<file path="config.mk">
export PLATFORM = asap7
export DESIGN_NAME = control_sequencer
export DESIGN_NICKNAME = d
export VERILOG_FILES = /design/src/rtl/control_sequencer.sv
export SDC_FILE = /design/constraint.sdc
export NUM_CORES = 1
export LEC_CHECK = 0
export BUFFER_PORTS_ARGS = -buffer_cell BUFx2_ASAP7_75t_R
export CAP_MARGIN = 20
export CORE_MARGIN = 2
export CORE_UTILIZATION = 32
export CORNER = BC
export DETAILED_ROUTE_END_ITERATION = 10
export HOLD_SLACK_MARGIN = 2.0
export PLACE_DENSITY = 0.8
export SYNTH_ARGS = -nofsm -noshare
export SYNTH_HDL_FRONTEND = slang
export SYNTH_SLANG_ARGS = --single-unit
</file>
<file path="constraint.sdc">
# times in ps, capacitances in fF
create_clock -name clock -period 190 [get_ports clock]
set_input_delay 38 -clock clock [delete_from_list [all_inputs] [get_ports clock]]
set_output_delay 38 -clock clock [all_outputs]
set_load 1 [all_outputs]
</file>
<file path="src/rtl/control_sequencer.sv">
// Hardwired control unit: fetch (T0-T2) and class-based execute (T3-T6) sequencing,
// with control outputs decoded from the registered state and the instruction register.
module control_sequencer (
  input  logic        clock,
  input  logic        clear,
  input  logic        run,
  input  logic [31:0] ir,
  input  logic        mem_ready,
  output logic        PCout,
  output logic        Zhighout,
  output logic        Zlowout,
  output logic        MDRout,
  output logic        MARin,
  output logic        PCin,
  output logic        MDRin,
  output logic        IRin,
  output logic        Yin,
  output logic        HIin,
  output logic        LOin,
  output logic        ZHighIn,
  output logic        ZLowIn,
  output logic        IncPC,
  output logic        Read,
  output logic        Gra,
  output logic        Grb,
  output logic        Rin,
  output logic        Rout,
  output logic [4:0]  opcode,
  output logic        halted,
  output logic [3:0]  state
);

  typedef enum logic [3:0] {
    S_IDLE = 4'd0,
    S_T0   = 4'd1,
    S_T1   = 4'd2,
    S_T2   = 4'd3,
    S_T3   = 4'd4,
    S_T4   = 4'd5,
    S_T5   = 4'd6,
    S_T6   = 4'd7,
    S_HALT = 4'd8
  } state_t;

  typedef enum logic [2:0] {
    CLS_R3,
    CLS_MD,
    CLS_R2,
    CLS_NOP,
    CLS_HALT
  } cls_t;

  function automatic cls_t decode_class(input logic [4:0] op);
    cls_t c;
    if (op <= 5'b01000)                        c = CLS_R3;
    else if (op == 5'b01111 || op == 5'b10000) c = CLS_MD;
    else if (op == 5'b10001 || op == 5'b10010) c = CLS_R2;
    else if (op == 5'b11011)                   c = CLS_HALT;
    else                                       c = CLS_NOP;
    return c;
  endfunction

  state_t     cur_state;
  state_t     nxt_state;
  state_t     end_state;
  cls_t       cls;
  logic [4:0] ir_op;
  logic       ir_unused;

  assign ir_op     = ir[31:27];
  assign ir_unused = ^ir[26:0];
  assign cls       = decode_class(ir_op);
  assign end_state = run ? S_T0 : S_IDLE;

  always_comb begin
    nxt_state = cur_state;
    case (cur_state)
      S_IDLE:  nxt_state = run ? S_T0 : S_IDLE;
      S_T0:    nxt_state = S_T1;
      S_T1:    nxt_state = mem_ready ? S_T2 : S_T1;
      S_T2:    nxt_state = S_T3;
      S_T3: begin
        case (cls)
          CLS_HALT: nxt_state = S_HALT;
          CLS_NOP:  nxt_state = end_state;
          default:  nxt_state = S_T4;
        endcase
      end
      S_T4:    nxt_state = S_T5;
      S_T5:    nxt_state = (cls == CLS_MD) ? S_T6 : end_state;
      S_T6:    nxt_state = end_state;
      S_HALT:  nxt_state = S_HALT;
      default: nxt_state = S_IDLE;
    endcase
  end

  always_ff @(posedge clock or posedge clear) begin
    if (clear) cur_state <= S_IDLE;
    else       cur_state <= nxt_state;
  end

  // Output decode: only registered state and ir feed this, so clear zeroes it at once
  always_comb begin
    PCout    = 1'b0;
    Zhighout = 1'b0;
    Zlowout  = 1'b0;
    MDRout   = 1'b0;
    MARin    = 1'b0;
    PCin     = 1'b0;
    MDRin    = 1'b0;
    IRin     = 1'b0;
    Yin      = 1'b0;
    HIin     = 1'b0;
    LOin     = 1'b0;
    ZHighIn  = 1'b0;
    ZLowIn   = 1'b0;
    IncPC    = 1'b0;
    Read     = 1'b0;
    Gra      = 1'b0;
    Grb      = 1'b0;
    Rin      = 1'b0;
    Rout     = 1'b0;
    opcode   = 5'b00000;
    case (cur_state)
      S_T0: begin
        PCout  = 1'b1;
        MARin  = 1'b1;
        IncPC  = 1'b1;
        ZLowIn = 1'b1;
      end
      S_T1: begin
        Zlowout = 1'b1;
        PCin    = 1'b1;
        Read    = 1'b1;
        MDRin   = 1'b1;
      end
      S_T2: begin
        MDRout = 1'b1;
        IRin   = 1'b1;
      end
      S_T3: begin
        if (cls == CLS_R3 || cls == CLS_R2) begin
          Grb  = 1'b1;
          Rout = 1'b1;
          Yin  = 1'b1;
        end else if (cls == CLS_MD) begin
          Gra  = 1'b1;
          Rout = 1'b1;
          Yin  = 1'b1;
        end
      end
      S_T4: begin
        opcode = ir_op;
        ZLowIn = 1'b1;
        if (cls == CLS_R3) begin
          Gra  = 1'b1;
          Rout = 1'b1;
        end else if (cls == CLS_MD) begin
          Grb     = 1'b1;
          Rout    = 1'b1;
          ZHighIn = 1'b1;
        end
      end
      S_T5: begin
        Zlowout = 1'b1;
        if (cls == CLS_MD) begin
          LOin = 1'b1;
        end else begin
          Gra = 1'b1;
          Rin = 1'b1;
        end
      end
      S_T6: begin
        Zhighout = 1'b1;
        HIin     = 1'b1;
      end
      default: ;
    endcase
  end

  assign halted = (cur_state == S_HALT);
  assign state  = cur_state;

endmodule

</file>
==> qor.yml, run 1 <==
run_status:
  outcome: "finished, violations left"
  violations: "negative setup slack"
layout:
  largest_register_ff_count: 4
  fill_cells: 132
  nets: 178
  diodes: 0
  drive_gt1_frac: 0.657
  area_delta_synth_final_pct: 96.5
  finalCoreUtilization: 0.671
  fin_cells: 174
worst_hold_path:
  min_path_type: "in2async"
critical_path:
  path_cells: "BUFx3 -> BUFx6f -> INVx4 -> AND3x1 -> AND2x2 -> BUFx3"
  path_delay_family: "buffers and inverters"
  max_stage_delay_ps: 48
  endpoint_kind: "primary output"
  rrSetupSlack_ps: 17
  critPathMaxFanout: 4
  worst_path_max_delay_cell: "DFFASRHQNx1"
  cp.arrival_ps: 171
  criticalPathCategory: "reg2out"
  path_buf_inv: 4
  crit_top_cell: "BUFx3"
  crit_required_ps: 152
  cp-start-kind: "flop"
yosys:
  synth_area_per_cell_sq_um: 0.0993
  synth_cells: 75
  ys_warn_count: 1
  synthDistinctLibCells: 22
  synth_top_cell_area_share: 0.204
  yosys.area.top_type: "DFFASRHQNx1"
  synth.cell_area_sq_um: 7.45
  synth.area.top_cells: "DFFASRHQNx1, AND3x1, AND2x2, AO32x1, BUFx2"
  ys_seq_area_frac: 0.204
  ys_ff_latch: 4
pwr:
  p_leak_nw: 10.8
  seqPwrFrac: 0.116
  p_switching_w: 0.000185
  p_per_area_nw_per_um2: 33900
  p_sw_frac: 0.374
  p_comb_frac: 0.818
  peakVddDrop_uv: 15200
  power.share.clock: 0.066
  p_int_w: 0.000311
detailed_routing:
  wl_per_cell_um: 1.63
  wl_m4_um: 45
  postRouteAntennaNets: 0
  wl_m3_um: 133
  drt_iter0_drc: 19
  drt_wl_total_um: 283
  dr.pass1.iters: 2
  post-route-drc-count: 0
  num_vias: 927
  vias_per_cell: 5.33
  drt-m2-wl_um: 94
cts:
  numCtsBuffers: 3
  clk_latency_ps: 25
  cts_max_level: 1
  cts_tree: "done"
  clock-root-buffer: "BUFx2"
  cts.path.max_buffers: 2
  path_clk_slew_ps: 7
  cts.sinks: 4
sta:
  tightest_slew_ps: 30.3
  slew_viol_final: 0
  finalWorstPathRequiredPeriod_ps: 209
  skew_ps: 0.873
  post-route-period-util: 1.10
  fmax_mhz: 4790
  rsz0062_at_grt: "yes"
  setup_violations: 13
  hold_viol: 0
  slew_headroom: 0.905
  post-route-worst-setup-slack_ps: -18.7
placement:
  dpl_worst_slack_ps: -17.5
  hpwl_um: 226
  dp_cells: 158
  place.gp.congestion: 0.531
  io_buffers: 37
floorplan:
  die_h_um: 8.83
  rows: 17
  die_x_um: 8.83
  io_pins: 65
  core_sq_um: 21.8
  die_area_sq_um: 77.9
  start_util: 0.342
grt:
  grt_pass1_wl_um: 435
  grt_start_max_net_pins: 9
  grt_pass1_vias: 915
  grt_overflow: 0
  gr-usage-all-layers: 0.0428
run:
  maxCapViolCount: 0
[power groups by stage]
stage	sequential [W]	clock [W]	combinational [W]
2_1_floorplan	0.0000610	0	0.000176
3_3_place_gp	0.0000629	0	0.000278
3_5_place_dp	0.0000633	0	0.000282
4_1_cts	0.0000598	0.0000330	0.000362
5_1_grt	0.0000581	0.0000352	0.000422
6_report	0.0000575	0.0000328	0.000406
[cells in the mapped netlist]
cell and n:
AND3x1 14, INVx1 10, AND2x2 6, BUFx2 6
NOR2x1 5, AO21x1 4, AO32x1 4, DFFASRHQNx1 4
AND4x1 3, OR2x2 3, BUFx3 2, NAND2x1 2
OA21x2 2, OR4x1 2, AO21x2 1, BUFx6f 1
INVx2 1, INVx3 1, OA211x2 1, OR3x1 1
OR3x2 1, TIEHIx1 1
[cells by family (layout without fill, tap and decap cells)]
family	Yosys count	in the layout	share of synthesized area
AO/OA/AOI/OAI	12	12	0.166
AND/OR/NAND/NOR	37	37	0.446
other	1	4	0.00587
buffers and inverters	21	83	0.178
flip-flops	4	4	0.204
[cell type report]
class	count	area, sq um	share of cell area
multi-input cells	49	4.93	0.337
flip-flops and latches	4	1.52	0.104
repair buffers	68	6.20	0.423
clock buffers	3	0.219	0.0149
tie cells	4	0.175	0.0120
inverters	12	0.612	0.0418
well taps	34	0.991	0.0677
[per-layer routing]
layer,GRT usage,part of all wire,up-vias
M1,-,-,376
M2,0.0726,0.33,468
M3,0.0874,0.47,66
M4,0.0393,0.16,17
M5,0.00956,0.035,0
M6,0,0,0
M7,0,0,-
[worst paths after layout]
| check | start | depth (start not counted) | end |
|---|---|---|---|
| hold reg to reg | state[2] | 3 | state[2] |
| hold / removal | clear | 2 | state[3] |
| setup reg to reg | state[1] | 8 | state[0] |
| max in group asynchronous | clear | 2 | state[2] |
| setup / recovery | state[1] | 6 | Read |
| min in group clock | ir[28] | 4 | state[3] |
[repair_timing]
action                                 CTS  global route
gates cloned                             0             0
endpoints found under the hold margin    0             0
setup buffers                            8             5
pin swaps                                4             5
gates resized for setup                 27            13
hold buffers                             0             0
setup endpoints to repair               16            19
[placed cells by master, fill, tap and decap left out, types with 4 or more instances in the layout]
master | netlist | layout
NOR2x1 | 5 | 4
INVx1 | 10 | 9
AND2x2 | 6 | 5
BUFx6f | 1 | 7
BUFx2 | 6 | 18
AO21x1 | 4 | 4
DFFASRHQNx1 | 4 | 4
TIEHIx1 | 1 | 4
AND3x1 | 14 | 12
BUFx3 | 2 | 44
[through the flow]
stage | hold slack, ps | setup TNS [ps] | power (W) | instance area [sq um]
floorplan | 33.3 | -1.12 | 0.000237 | 7.64
global placement | 47.4 | -56.8 | 0.000341 | 12.1
detailed placement | 47.4 | -61.3 | 0.000345 | 12.1
CTS | 16.1 | -114 | 0.000454 | 13.8
global route | 16.2 | -216 | 0.000515 | 14.6
finish | 16.0 | -161 | 0.000496 | 14.6
No activity file was read; power rests on OpenSTA's default activity.
==> run 2: changes to the inputs <==
--- a/config.mk
+++ b/config.mk
@@ -11,6 +11,7 @@
 export CORE_UTILIZATION = 32
 export CORNER = BC
 export DETAILED_ROUTE_END_ITERATION = 10
+export GPL_TIMING_DRIVEN = 0
 export HOLD_SLACK_MARGIN = 2.0
 export PLACE_DENSITY = 0.8
 export SYNTH_ARGS = -nofsm -noshare
==> qor.yml, run 2 (same netlist as run 1, synthesis figures left out) <==
run_status:
  outcome: "finished, violations left"
  violations: "negative setup slack"
critical_path:
  critPathMaxFanout: 5
  criticalPathCategory: "reg2out"
  endpoint_kind: "primary output"
  cp.arrival_ps: 176
  cp-start-kind: "flop"
  crit_required_ps: 152
worst_hold_path:
  min_path_type: "in2async"
placement:
  place_area_sq_um: 11.3
  io_buffers: 37
  dpl_worst_slack_ps: -21.2
  place.gp.congestion: 0.532
  hpwl_um: 213
cts:
  clk_latency_ps: 26
  cts.path.max_buffers: 2
  cts_tree: "done"
  cts_max_level: 1
  clock-root-buffer: "BUFx2"
  cts.sinks: 4
  numCtsBuffers: 3
  path_clk_slew_ps: 8
sta:
  finalWorstPathRequiredPeriod_ps: 214
  post-route-period-util: 1.13
  holdWs_ps: 15.0
  tightest_slew_ps: 27.9
  setup_violations: 17
  hold_viol: 0
  skew_ps: 1.17
  slew_headroom: 0.913
  rsz0062_at_grt: "yes"
  fmax_mhz: 4680
  post-route-worst-setup-slack_ps: -23.8
  slew_viol_final: 0
pwr:
  p_switching_w: 0.000198
  p_int_w: 0.000345
  p_comb_frac: 0.838
  peakVddDrop_uv: 16200
  power.share.clock: 0.063
  seqPwrFrac: 0.099
  p_leak_nw: 11.4
  p_sw_frac: 0.365
  p_per_area_nw_per_um2: 37000
floorplan:
  die_h_um: 8.83
  rows: 17
  die_x_um: 8.83
  die_area_sq_um: 77.9
  io_pins: 65
  start_util: 0.342
  core_sq_um: 21.8
detailed_routing:
  drt_iter0_drc: 18
  vias_per_cell: 5.34
  wl_per_cell_um: 1.70
  postRouteAntennaNets: 0
  drt-m2-wl_um: 95
  dr.pass1.iters: 3
  wl_m4_um: 44
  wl_m3_um: 129
  post-route-drc-count: 0
  drt_wl_total_um: 286
  num_vias: 897
layout:
  nets: 172
  diodes: 0
  largest_register_ff_count: 4
  drive_gt1_frac: 0.664
  most-common-layout-cells: "BUFx3, BUFx2, BUFx6f"
  area_delta_synth_final_pct: 96.7
  final_common_cell: "BUFx3"
  final_area_sq_um: 14.7
grt:
  grt_start_max_net_pins: 9
  gr-usage-all-layers: 0.0409
  grt_pass1_vias: 892
  grt_overflow: 0
  busiest_layer: "M3"
  m4_usage: 0.0388
  m3_usage: 0.0807
  gr-usage-m2: 0.0667
  grt_pass1_wl_um: 416
run:
  maxCapViolCount: 0
run 2: cell types whose count changed in the layout (fill, tap and decap cells not counted), sizes merged:
cell	before	now
BUF	71	65
run 2: per-stage QoR:
step	utilization	std cells	power (W)	setup TNS (ps)
after floorplan	-	78	0.000237	-1.12
after global placement	0.519	149	0.000330	-51.0
after detailed placement	0.519	149	0.000332	-55.1
after CTS	0.633	168	0.000474	-146
after global routing	0.672	168	0.000563	-232
final	0.672	168	0.000543	-146
run 2: layer usage:
metal | vias up | share of wire
M2 | 454 | 0.33
M6 | 0 | 0
M1 | 364 | -
M5 | 0 | 0.056
M4 | 20 | 0.15
M3 | 59 | 0.45
M7 | - | 0
run 2: final timing paths:
kind	startpoint	to	slack [ps]	cells past startpoint
min in group clock	ir[31]	state[3]	43	3
max reg2reg	state[2]	state[0]	22	8
min reg2reg	state[2]	state[3]	77	4
max	state[1]	Rout	-24	6
min	clear	state[3]	15	2
max in group asynchronous	clear	state[1]	165	2
run 2: cell type report:
cell class	count	area (sq um)
tap	34	0.991
clock buffer	3	0.219
sequential	4	1.52
tie	4	0.175
fill	126	7.16
multi-input combinational	49	5.16
buffer	6	0.700
inverter	12	0.671
timing repair buffer	56	5.22
run 2: critical path, stage by stage (launching register included):
cell and delay, ps:
DFFASRHQNx1 47, BUFx3 19, AND4x2 29, OA21x2 17
AO21x2 12, OR2x2 13, BUFx3 12
run 2: power groups by stage:
stage	Sequential (W)	Clock (W)	Combinational [W]
6_report	0.0000540	0.0000341	0.000455
4_1_cts	0.0000534	0.0000330	0.000387
5_1_grt	0.0000550	0.0000353	0.000472
2_1_floorplan	0.0000610	0	0.000176
3_5_place_dp	0.0000641	0	0.000268
3_3_place_gp	0.0000638	0	0.000266
run 2: what timing repair did:
action | 4_1_cts | 5_1_grt
setup buffers | 16 | 5
resized for setup | 36 | 20
pin swaps | 6 | 9
endpoints found under the setup margin | 20 | 21
hold buffers | 0 | 0
==> run 3: changes to the inputs <==
--- a/config.mk
+++ b/config.mk
@@ -7,9 +7,12 @@
 export LEC_CHECK = 0
 export BUFFER_PORTS_ARGS = -buffer_cell BUFx2_ASAP7_75t_R
 export CAP_MARGIN = 20
+export CELL_PAD_IN_SITES_DETAIL_PLACEMENT = 0
+export CELL_PAD_IN_SITES_GLOBAL_PLACEMENT = 2
 export CORE_MARGIN = 2
-export CORE_UTILIZATION = 32
+export CORE_UTILIZATION = 15
 export CORNER = BC
+export CTS_BUF_LIST = BUFx16f_ASAP7_75t_R
 export DETAILED_ROUTE_END_ITERATION = 10
 export GPL_TIMING_DRIVEN = 0
 export HOLD_SLACK_MARGIN = 2.0
==> qor.yml, run 3 (same netlist as run 1, synthesis figures left out) <==
cts:
  path_clk_slew_ps: 5
  clock-root-buffer: "BUFx16f"
  cts_tree: "done"
  numCtsBuffers: 3
  clk_latency_ps: 27
  cts_max_level: 1
  cts.path.max_buffers: 2
  cts_hold_buf: 0
  cts.sinks: 4
detailed_routing:
  wl_per_cell_um: 1.62
  wl_m3_um: 149
  num_vias: 915
  post-route-drc-count: 0
  drt-m2-wl_um: 97
  postRouteAntennaNets: 0
  wl_m4_um: 37
  vias_per_cell: 4.84
  drt_wl_total_um: 307
  top_layer_used: "M5"
  drt_iter0_drc: 1
  dr.pass1.iters: 3
pwr:
  peakVddDrop_uv: 5370
  finalPower_w: 0.000681
  p_int_w: 0.000470
  p_per_area_nw_per_um2: 40500
  seqPwrFrac: 0.080
  p_switching_w: 0.000211
  p_comb_frac: 0.673
  p_sw_frac: 0.310
  p_leak_nw: 13.6
  power.share.clock: 0.247
floorplan:
  start_util: 0.158
  rows: 25
  die_h_um: 11.0
  die_area_sq_um: 122
  io_pins: 65
  die_x_um: 11.0
  core_sq_um: 47.0
grt:
  grt_pass1_vias: 881
  gr-usage-all-layers: 0.0300
  grt_start_max_net_pins: 9
  grt_overflow: 0
  grt_pass1_wl_um: 443
sta:
  tightest_slew_ps: 26.8
  skew_ps: 0.645
  finalWorstPathRequiredPeriod_ps: 214
  hold_viol: 0
  fin_tns_setup_ps: -151
  setup_violations: 18
  post-route-period-util: 1.12
  post-route-worst-setup-slack_ps: -23.5
  fmax_mhz: 4680
  slew_viol_final: 0
  slew_headroom: 0.916
  rsz0062_at_grt: "yes"
run_status:
  violations: "negative setup slack"
  outcome: "finished, violations left"
critical_path:
  max_stage_delay_ps: 45
  criticalPathCategory: "reg2out"
  path_cells: "BUFx3 -> AND4x2 -> OA21x2 -> AO21x2 -> OR2x2 -> BUFx3"
  critPathMaxFanout: 4
  crit_top_cell: "BUFx3"
  worst_path_max_delay_cell: "DFFASRHQNx1"
  crit_required_ps: 152
  cp.arrival_ps: 176
  path_delay_family: "flip-flops"
  cp-start-kind: "flop"
  endpoint_kind: "primary output"
  path_buf_inv: 2
  setup.worst_path.start: "state[1]"
  r2r_start: "state[2]"
run:
  maxCapViolCount: 0
placement:
  place_area_sq_um: 11.8
  place.gp.congestion: 0.508
  hpwl_um: 239
  dp_cells: 165
  dpl_worst_slack_ps: -23.3
  io_buffers: 37
layout:
  largest_register_ff_count: 4
  drive_gt1_frac: 0.676
  fin_cells: 189
  area_delta_synth_final_pct: 125
  nets: 177
  final_area_sq_um: 16.8
  diodes: 0
  most-common-layout-cells: "BUFx3, BUFx2, BUFx6f"
  final_common_cell: "BUFx3"
  fill_cells: 233
worst_hold_path:
  min_path_type: "in2async"
==> run 3: worst reg2reg max path: cells and delay by family, from the launching register on <==
kind	cells	stage delay, ps
and+or+nand+nor	1	18
buffers and inverters	3	44
DFF	1	40
AOI/OAI and AO/OA	4	54
==> run 3: cell type report <==
cell class                      instances  area (sq um)  area share
Buffer                                  7         0.787      0.0469
Tie cell                                4         0.175      0.0104
Sequential cell                         4          1.52      0.0903
Clock buffer                            3         0.962      0.0573
Multi-Input combinational cell         49          5.22       0.311
Inverter                               12         0.671      0.0399
Tap cell                               50          1.46      0.0868
Timing Repair Buffer                   60          6.01       0.358
==> run 3: worst paths after layout <==
path                            endpoint  slack, ps  cells after the start
worst min-delay path            state[1]         16                      2
worst max-delay path                Rout        -24                      6
worst min register to register  state[1]         86                      3
worst max register to register  state[0]         20                      8
min in group clock              state[3]         40                      4
max in group asynchronous       state[0]        167                      2
==> run 3: repair_timing <==
action / in CTS / in global routing
resized for setup: 35 / 28
setup buffers: 16 / 7
endpoints found under the setup margin: 21 / 19
pin swaps: 9 / 9
==> run 3: metal layers <==
layer	track usage	vias to the layer above
M7	0	-
M6	0	0
M5	0.0245	0
M4	0.0192	21
M3	0.0586	59
M2	0.0461	461
M1	-	374
==> run 3: power by group through the flow <==
stage | Sequential, W | Clock, W | Combinational, W
2_1_floorplan | 0.0000610 | 0 | 0.000176
3_3_place_gp | 0.0000641 | 0 | 0.000271
3_5_place_dp | 0.0000643 | 0 | 0.000273
4_1_cts | 0.0000542 | 0.000169 | 0.000409
5_1_grt | 0.0000553 | 0.000171 | 0.000477
6_report | 0.0000546 | 0.000168 | 0.000458
==> run 3: per-stage QoR <==
stage,util,hold WS [ps]
3_5_place_dp,0.251,47.4
6_report,0.357,16.0
2_1_floorplan,-,33.3
5_1_grt,0.357,16.6
3_3_place_gp,0.251,47.7
4_1_cts,0.322,15.4
